$ cat config.mk
export PLATFORM = asap7
export DESIGN_NAME = time_display
export DESIGN_NICKNAME = d
export VERILOG_FILES = /design/src/rtl/time_display.sv
export SDC_FILE = /design/constraint.sdc
export NUM_CORES = 1
export LEC_CHECK = 0
export BUFFER_PORTS_ARGS = -buffer_cell BUFx2_ASAP7_75t_R
export CORE_ASPECT_RATIO = 0.75
export CORE_UTILIZATION = 53
export CORNER = BC
export CTS_CLUSTER_DIAMETER = 5
export DETAILED_ROUTE_END_ITERATION = 16
export GPL_ROUTABILITY_DRIVEN = 0
export HOLD_SLACK_MARGIN = 15.0
export MAX_ROUTING_LAYER = M5
export PLACE_DENSITY = 0.82
export SLEW_MARGIN = 20
export SYNTH_ARGS = -nofsm -noshare
export SYNTH_HDL_FRONTEND = slang
export SYNTH_SLANG_ARGS = --single-unit
export TNS_END_PERCENT = 1
$ cat constraint.sdc
# times in ps, capacitances in fF
create_clock -name clk -period 470 [get_ports clk]
set_input_delay 117.5 -clock clk [delete_from_list [all_inputs] [get_ports clk]]
set_output_delay 117.5 -clock clk [all_outputs]
set_load 0.5 [all_outputs]
$ cat src/rtl/time_display.sv
`default_nettype none
// ============================================================================
//  Module   : time_display
//  Purpose  : Chronometer front end for an 8-digit multiplexed 7-segment
//             display showing H.MM.SS.mmm. Once per scan frame it snapshots
//             the counter, converts it to BCD and scans the result onto an,
//             seg and dp.
//  Revision : 1.0  initial release
// ============================================================================
module time_display #(
   parameter int SCAN_DIV = 2
) (
   input  logic        clk,
   input  logic        reset,
   input  logic [3:0]  hours,
   input  logic [5:0]  minutes,
   input  logic [5:0]  seconds,
   input  logic [9:0]  milliseconds,
   input  logic        hold,
   output logic [7:0]  an,
   output logic [6:0]  seg,
   output logic        dp
);

   localparam logic [1:0] ST_IDLE    = 2'd0;
   localparam logic [1:0] ST_CAPTURE = 2'd1;
   localparam logic [1:0] ST_SHIFT   = 2'd2;
   localparam logic [1:0] ST_LOAD    = 2'd3;

   localparam logic [9:0] PRESC_LAST = 10'(SCAN_DIV - 1);
   localparam logic [3:0] LAST_SHIFT = 4'd9;

   logic [9:0]  presc_q, presc_d;
   logic [2:0]  idx_q, idx_d;
   logic        adv_q, adv_d;
   logic        frame_start;
   logic [1:0]  state_q, state_d;
   logic [3:0]  bit_cnt_q, bit_cnt_d;
   logic [3:0]  hrs_q, hrs_d;
   logic [9:0]  min_bin_q, min_bin_d;
   logic [9:0]  sec_bin_q, sec_bin_d;
   logic [9:0]  ms_bin_q, ms_bin_d;
   logic [7:0]  min_bcd_q, min_bcd_d;
   logic [7:0]  sec_bcd_q, sec_bcd_d;
   logic [11:0] ms_bcd_q, ms_bcd_d;
   logic [31:0] disp_q, disp_d;
   logic [7:0]  an_q, an_d;
   logic [6:0]  seg_q, seg_d;
   logic        dp_q, dp_d;

   // One double-dabble step for a two-digit result: add 3 to nibbles >= 5, then shift.
   function automatic logic [17:0] dd_step2(input logic [7:0] bcd, input logic [9:0] bin);
      logic [7:0]  adj;
      logic [17:0] v;
      adj = bcd;
      if (adj[3:0] >= 4'd5) adj[3:0] = adj[3:0] + 4'd3;
      if (adj[7:4] >= 4'd5) adj[7:4] = adj[7:4] + 4'd3;
      v = {adj, bin};
      v = v << 1;
      return v;
   endfunction

   // Three-digit variant; the thousands carry simply falls off the top.
   function automatic logic [21:0] dd_step3(input logic [11:0] bcd, input logic [9:0] bin);
      logic [11:0] adj;
      logic [21:0] v;
      adj = bcd;
      if (adj[3:0]  >= 4'd5) adj[3:0]  = adj[3:0]  + 4'd3;
      if (adj[7:4]  >= 4'd5) adj[7:4]  = adj[7:4]  + 4'd3;
      if (adj[11:8] >= 4'd5) adj[11:8] = adj[11:8] + 4'd3;
      v = {adj, bin};
      v = v << 1;
      return v;
   endfunction

   function automatic logic [6:0] seg_enc(input logic [3:0] d);
      logic [6:0] s;
      case (d)
         4'h0: s = 7'b1000000;
         4'h1: s = 7'b1111001;
         4'h2: s = 7'b0100100;
         4'h3: s = 7'b0110000;
         4'h4: s = 7'b0011001;
         4'h5: s = 7'b0010010;
         4'h6: s = 7'b0000010;
         4'h7: s = 7'b1111000;
         4'h8: s = 7'b0000000;
         4'h9: s = 7'b0010000;
         4'hA: s = 7'b0001000;
         4'hB: s = 7'b0000011;
         4'hC: s = 7'b1000110;
         4'hD: s = 7'b0100001;
         4'hE: s = 7'b0000110;
         default: s = 7'b0001110;
      endcase
      return s;
   endfunction

   // Scan prescaler and digit index; a wrap from digit 0 to 7 marks the frame start.
   always_comb begin
      presc_d     = presc_q + 10'd1;
      idx_d       = idx_q;
      adv_d       = 1'b0;
      frame_start = 1'b0;
      if (presc_q == PRESC_LAST) begin
         presc_d     = '0;
         idx_d       = idx_q - 3'd1;
         adv_d       = 1'b1;
         frame_start = (idx_q == 3'd0);
      end
   end

   // Converter: snapshot on the frame-start edge, 10 dabble steps, then load the display.
   always_comb begin
      state_d   = state_q;
      bit_cnt_d = bit_cnt_q;
      hrs_d     = hrs_q;
      min_bin_d = min_bin_q;
      sec_bin_d = sec_bin_q;
      ms_bin_d  = ms_bin_q;
      min_bcd_d = min_bcd_q;
      sec_bcd_d = sec_bcd_q;
      ms_bcd_d  = ms_bcd_q;
      disp_d    = disp_q;
      case (state_q)
         ST_IDLE: begin
            if (frame_start && !hold) begin
               hrs_d     = hours;
               min_bin_d = {4'b0000, minutes};
               sec_bin_d = {4'b0000, seconds};
               ms_bin_d  = milliseconds;
               min_bcd_d = '0;
               sec_bcd_d = '0;
               ms_bcd_d  = '0;
               state_d   = ST_CAPTURE;
            end
         end
         ST_CAPTURE: begin
            bit_cnt_d = '0;
            state_d   = ST_SHIFT;
         end
         ST_SHIFT: begin
            {min_bcd_d, min_bin_d} = dd_step2(min_bcd_q, min_bin_q);
            {sec_bcd_d, sec_bin_d} = dd_step2(sec_bcd_q, sec_bin_q);
            {ms_bcd_d,  ms_bin_d}  = dd_step3(ms_bcd_q,  ms_bin_q);
            bit_cnt_d = bit_cnt_q + 4'd1;
            if (bit_cnt_q == LAST_SHIFT) state_d = ST_LOAD;
         end
         default: begin
            disp_d  = {hrs_q, min_bcd_q, sec_bcd_q, ms_bcd_q};
            state_d = ST_IDLE;
         end
      endcase
   end

   // Output drivers refresh only on the edge after an index change, so an/seg/dp move together.
   always_comb begin
      an_d  = an_q;
      seg_d = seg_q;
      dp_d  = dp_q;
      if (adv_q) begin
         an_d  = ~(8'd1 << idx_q);
         seg_d = seg_enc(disp_q[{idx_q, 2'b00} +: 4]);
         dp_d  = !((idx_q == 3'd7) || (idx_q == 3'd5) || (idx_q == 3'd3));
      end
   end

   // State registers with asynchronous reset; reset also discards any conversion in flight.
   always_ff @(posedge clk or posedge reset) begin
      if (reset) begin
         presc_q   <= '0;
         idx_q     <= '0;
         adv_q     <= 1'b0;
         state_q   <= ST_IDLE;
         bit_cnt_q <= '0;
         hrs_q     <= '0;
         min_bin_q <= '0;
         sec_bin_q <= '0;
         ms_bin_q  <= '0;
         min_bcd_q <= '0;
         sec_bcd_q <= '0;
         ms_bcd_q  <= '0;
         disp_q    <= '0;
         an_q      <= 8'hFF;
         seg_q     <= 7'h7F;
         dp_q      <= 1'b1;
      end else begin
         presc_q   <= presc_d;
         idx_q     <= idx_d;
         adv_q     <= adv_d;
         state_q   <= state_d;
         bit_cnt_q <= bit_cnt_d;
         hrs_q     <= hrs_d;
         min_bin_q <= min_bin_d;
         sec_bin_q <= sec_bin_d;
         ms_bin_q  <= ms_bin_d;
         min_bcd_q <= min_bcd_d;
         sec_bcd_q <= sec_bcd_d;
         ms_bcd_q  <= ms_bcd_d;
         disp_q    <= disp_d;
         an_q      <= an_d;
         seg_q     <= seg_d;
         dp_q      <= dp_d;
      end
   end

   assign an  = an_q;
   assign seg = seg_q;
   assign dp  = dp_q;

endmodule
`default_nettype wire

======== Word level (Yosys, flattened, before mapping) ========
Memory sizes are Yosys's and may differ from the RTL's. A register that Yosys moved wholly into a read port is not among the register bits.
Index checks and enable logic that the tools add are counted.
storage, ports and cells
  output and inout bits ................... 16
  memory bits (read-only) ................. 112
  register bits ........................... 123
  memories ................................ 1
memory list
  name              words  bits a word  rd ports  clocked after Yosys merged registers in  wr ports  line  source
  (name not given)  16     7            1         1                                        0         78    case (d)
operators by class
  equality and inequality tests ........... 9
  muxes and demuxes ....................... 25
  bitwise operators ....................... 1
  shift operators ......................... 2
  reductions and logical operators ........ 13
  $lt $le $gt $ge ......................... 7
  add/sub/neg operators ................... 10
operators by type and width
  cell                                                                                  number
  10-bit case mux with 2 select lines                                                   3
  10-bit two-way mux                                                                    4
  8-bit case mux with 2 select lines                                                    2
  32-bit by 6-bit variable part select with 4-bit output                                1
  4-bit by 3-bit greater-or-equal comparator with 1-bit output (second input constant)  7
  12-bit case mux with 2 select lines                                                   1
  4-bit by 2-bit adder with 4-bit output (second input constant)                        4
  4-bit two-way mux                                                                     4
  12-bit two-way mux                                                                    1
  10-bit by 1-bit adder with 10-bit output (second input constant)                      1
  10-bit by 1-bit equality test with 1-bit output (second input constant)               1
  3-bit by 2-bit adder with 3-bit output (second input constant)                        3
  3-bit two-way mux                                                                     3
  8-bit two-way mux                                                                     1
  8-bit NOT                                                                             1
  4-bit case mux with 2 select lines                                                    1
  1-bit by 3-bit left shift with 8-bit output (first input constant)                    1
  3-bit equality test (second input constant)                                           2
  2-bit case mux with 3 select lines                                                    1
  2-bit AND reduction                                                                   3
  4-bit by 1-bit adder with 4-bit output (second input constant)                        1
  4-bit equality test (second input constant)                                           1
  2-bit two-way mux                                                                     2
  2-bit != test (second input constant)                                                 2
  other kinds (12)                                                                      16

======== Depth between registers and ports, before layout ========
  depth in word-level cells ............... 5
  gate-level depth with buffers ........... 9
  gate-level depth less buffers ........... 6

======== Worst setup path after synthesis ========
OpenSTA, ideal clock, no wires.
  kind .................................... input to register
  start ................................... in hold
  end ..................................... reg min_bcd_q[0]
  setup slack ............................. 218.7 ps
  arrival ................................. 244.0 ps
  path buffers ............................ 3
  data required time ...................... 462.7 ps
  cell stages on the path ................. 7
  cell sequence ........................... INVx1 -> AND5x1 -> AO21x1 -> BUFx2 -> BUFx6f -> BUFx3 -> OAI22x1
between the ends
  longest elaborated chain between the ends .. 4
ends and longest elaborated chain
  what                           line  source
  from (decl)                    19    input logic hold,
  1-bit zero test                127   if (frame_start && !hold) begin
  1-bit logical AND              127
  2-bit != test (no line)        --
  2-bit AND reduction (no line)  --
  to (signal assigned)           197   min_bcd_q <= min_bcd_d;
  to (decl)                      43    logic [7:0] min_bcd_q, min_bcd_d;
Every way passes these cells.
A chain may end at the register's enable or synchronous reset.

======== Worst setup path after layout ========
  start ................................... reg idx_q[1]
  end ..................................... reg ms_bcd_q[8]
between the ends
  longest elaborated chain between the ends .. 5
ends and longest elaborated chain
  what                           line  source
  from (decl)                    34    logic [2:0] idx_q, idx_d;
  from (signal assigned)         189   idx_q <= idx_d;
  3-bit zero test                109   frame_start = (idx_q == 3'd0);
  1-bit two-way mux              105   if (presc_q == PRESC_LAST) begin
  1-bit logical AND              127
  2-bit != test (no line)        --
  2-bit AND reduction (no line)  --
  to (signal assigned)           199   ms_bcd_q <= ms_bcd_d;
  to (decl)                      45    logic [11:0] ms_bcd_q, ms_bcd_d;
Every way passes these cells.

==> impl_metrics.ini <==
[detailed_routing]
drt_pass1_iterations = 4
drc = 0
wl_m2_um = 667
wl_per_cell_um = 1.94
wl_m3_um = 876
vias = 6505
m4_length_um = 140
wl_mm = 1.72
ant_nets = 0
drt_iter0_drc = 261
routed_via_density = 7.31

[worst_setup_path]
worst_path_most_repeated_cell = BUFx3
crit_type = reg2reg
cp_slowest_cell = AO21x1
required_ps = 521
cp_max_fo = 32
cp-end-kind = flip-flop
worstPathArrival_ps = 371
crit_chain = BUFx3 > AND5x1 > AO21x1 > BUFx3 > OAI22x1
cp_top_family = compound AO/OA/AOI/OAI gates
cp_slowest_stage_delay_ps = 83
cp-start-kind = flip-flop
path_buf_inv = 2

[timing]
tns_ps = 0
worst_slew_pin_slew_ps = 230
drv_slew = 0
fin_hold_ws_ps = 38.3
setup_viol_count_final = 0
post-route-min-period_ps = 320
hold_viol = 0
rsz0062_at_grt = false
maxSlewHeadroom_pct = 28.0
skew_ps = 5.42
fin_crit_sh_pct = 68.1
finalWorstSetupSlack_ps = 150
max_freq_mhz = 3120

[clock_network]
cts_tree = built
cts_buffer_depth = 2
cts_max_level = 4
cts_sinks = 130
path_clk_slew_ps = 12
postCtsResizedCells = 0
cts_setup_buffers = 0
cts_made_buffers = 17
postCtsHoldBufs = 0
root_buffer = BUFx4
clk_latency_ps = 64

[run_status]
status = finished clean

[job]
maxCapViolCount = 0

[placement]
dpl.hpwl_mm = 1.17
port_buffers = 44
post-place-ws_ps = 137

[floorplanning]
dieWidth_um = 17.8
die_h_um = 13.8
num_rows = 43
initial_utilization_pct = 54.2
core_region_area_um2 = 182
ios = 45
die-area_um2 = 246

[cells_and_area]
areaGrowthSynthToFinish_pct = 13.8
drive_gt1_share_pct = 26.6
nFillCells = 891
n_antenna_cell = 0
finalNetCount = 820

[logic_synthesis]
async_reset_ff_share_pct = 100
yosysUniqueCellTypes = 38
ys_seq_elements = 130
synthFlopType = DFFASRHQNx1
yosys-top-cells-area = DFFASRHQNx1 (50%), NAND2x1 (6.7%), OA211x2 (5.2%)
ys_warn_count = 1
yosysTopAreaCell = DFFASRHQNx1
yosysMostFrequentCell = DFFASRHQNx1
syn_area_um2 = 98.9
syn_avg_cell_area_um2 = 0.154
ys_seq_area_share_pct = 49.8
syn_inst = 641
synth_top_area_share_pct = 49.8
synthTopCellsByCount = DFFASRHQNx1 (130), NAND2x1 (76), INVx1 (65)

[global_route]
grt_overflow = 0
grt_pass1_vias = 6009
grt_pass1_wl_mm = 2.84
track_usage_pct = 11.3
grt_start_max_net_pins = 72

[power_and_ir_drop]
switching_share_pct = 38.6
clockPowerShare_pct = 21.5
p_int_mw = 1.26
leakagePower_nw = 51.9
power_density_nw_per_um2 = 18200
switchingPower_mw = 0.791
p_seq_share_pct = 38.2
worst_ir_drop_vdd_v = 0.00650
combPwrFrac_pct = 40.3

[min_path]
worstHoldPathType = reg2reg
routing by layer:
metal / global-route usage (%) / share of wire (%) / up-vias
M1: - / - / 2392
M2: 20.7 / 39 / 3684
M3: 17.0 / 51 / 379
M4: 2.50 / 8.1 / 50
M5: 2.30 / 2.2 / 0
M6: - / 0 / 0
M7: - / 0 / -
path summary, 6_finish.rpt:
check	from	end	slack, ps	depth (start not counted)
setup / recovery	idx_q[1]	ms_bcd_q[8]	150	5
hold / removal	disp_q[20]	disp_q[20]	38	1
setup reg to reg	idx_q[1]	ms_bcd_q[8]	150	5
hold reg to reg	disp_q[20]	disp_q[20]	38	1
max in group asynchronous	reset	seg[5]	280	2
min in group asynchronous	reset	idx_q[0]	87	2
per-stage QoR:
step                      utilization, %  cell area, um2  total power, mW  instances
after detailed placement            58.7             107             1.61        858
after CTS                           61.7             112             2.05        890
after floorplan                        -             105             1.53        770
after global routing                61.7             112             2.11        890
final                               61.7             112             2.05        890
after global placement              58.7             107             1.58        858
layout by cell type (no fill, tap or decap), drive strengths merged, types with 2 or more instances in the layout:
cell type,netlist,layout
TIEHI,1,130
NOR2,14,14
INV,66,76
AOI22,5,5
CKINVDC,0,2
OR2,2,2
OA211,44,44
XNOR2,11,11
AND5,2,2
AND4,13,13
NAND2,76,76
AOI21,35,35
AO221,2,2
OA21,31,31
OA31,2,2
AO32,15,15
AND3,13,13
DFFASRHQN,130,130
OR5,2,2
OAI21,12,12
XOR2,5,5
NOR3,2,2
AO21,27,27
OAI22,25,25
OR3,19,19
BUF,48,70
AO22,4,4
AOI211,2,2
OR4,2,2
AND2,27,27
final cells by class:
| type | instances | area, um2 | area share, % |
|---|---|---|---|
| flip-flops and latches | 130 | 49.3 | 43.8 |
| multi-input cells | 396 | 42.9 | 38.1 |
| tie cells | 130 | 5.69 | 5.05 |
| clock buffers | 20 | 3.85 | 3.42 |
| repair buffers | 50 | 3.79 | 3.37 |
| inverters | 66 | 2.95 | 2.62 |
| well taps | 86 | 2.51 | 2.23 |
| clock inverters | 12 | 1.59 | 1.41 |
state kept, by name, summed over array words and instances (netlist names):
register,count
adv_q,1
an,8
bit_cnt_q,4
disp_q,32
dp,1
hrs_q,4
idx_q,3
min_bcd_q,8
min_bin_q,10
ms_bcd_q,12
ms_bin_q,10
presc_q,10
sec_bcd_q,8
sec_bin_q,10
seg,7
state_q,2
power by group through the flow:
stage	clock [mW]	sequential (mW)	combinational, mW
floorplan	0	0.735	0.795
global placement	0	0.785	0.800
detailed placement	0	0.791	0.819
CTS	0.443	0.783	0.821
global route	0.458	0.794	0.861
finish	0.440	0.783	0.826
kinds of logic (layout without fill, tap and decap cells):
group	Yosys count	count (layout)	share of synthesized area (%)
AO/OA/AOI/OAI	207	207	24.8
XOR/XNOR	16	16	2.60
buffers and inverters	114	148	6.83
flip-flops	130	130	49.8
other	1	130	0.0442
AND/OR/NAND/NOR	173	173	15.9
No activity file was read; power rests on OpenSTA's default activity.
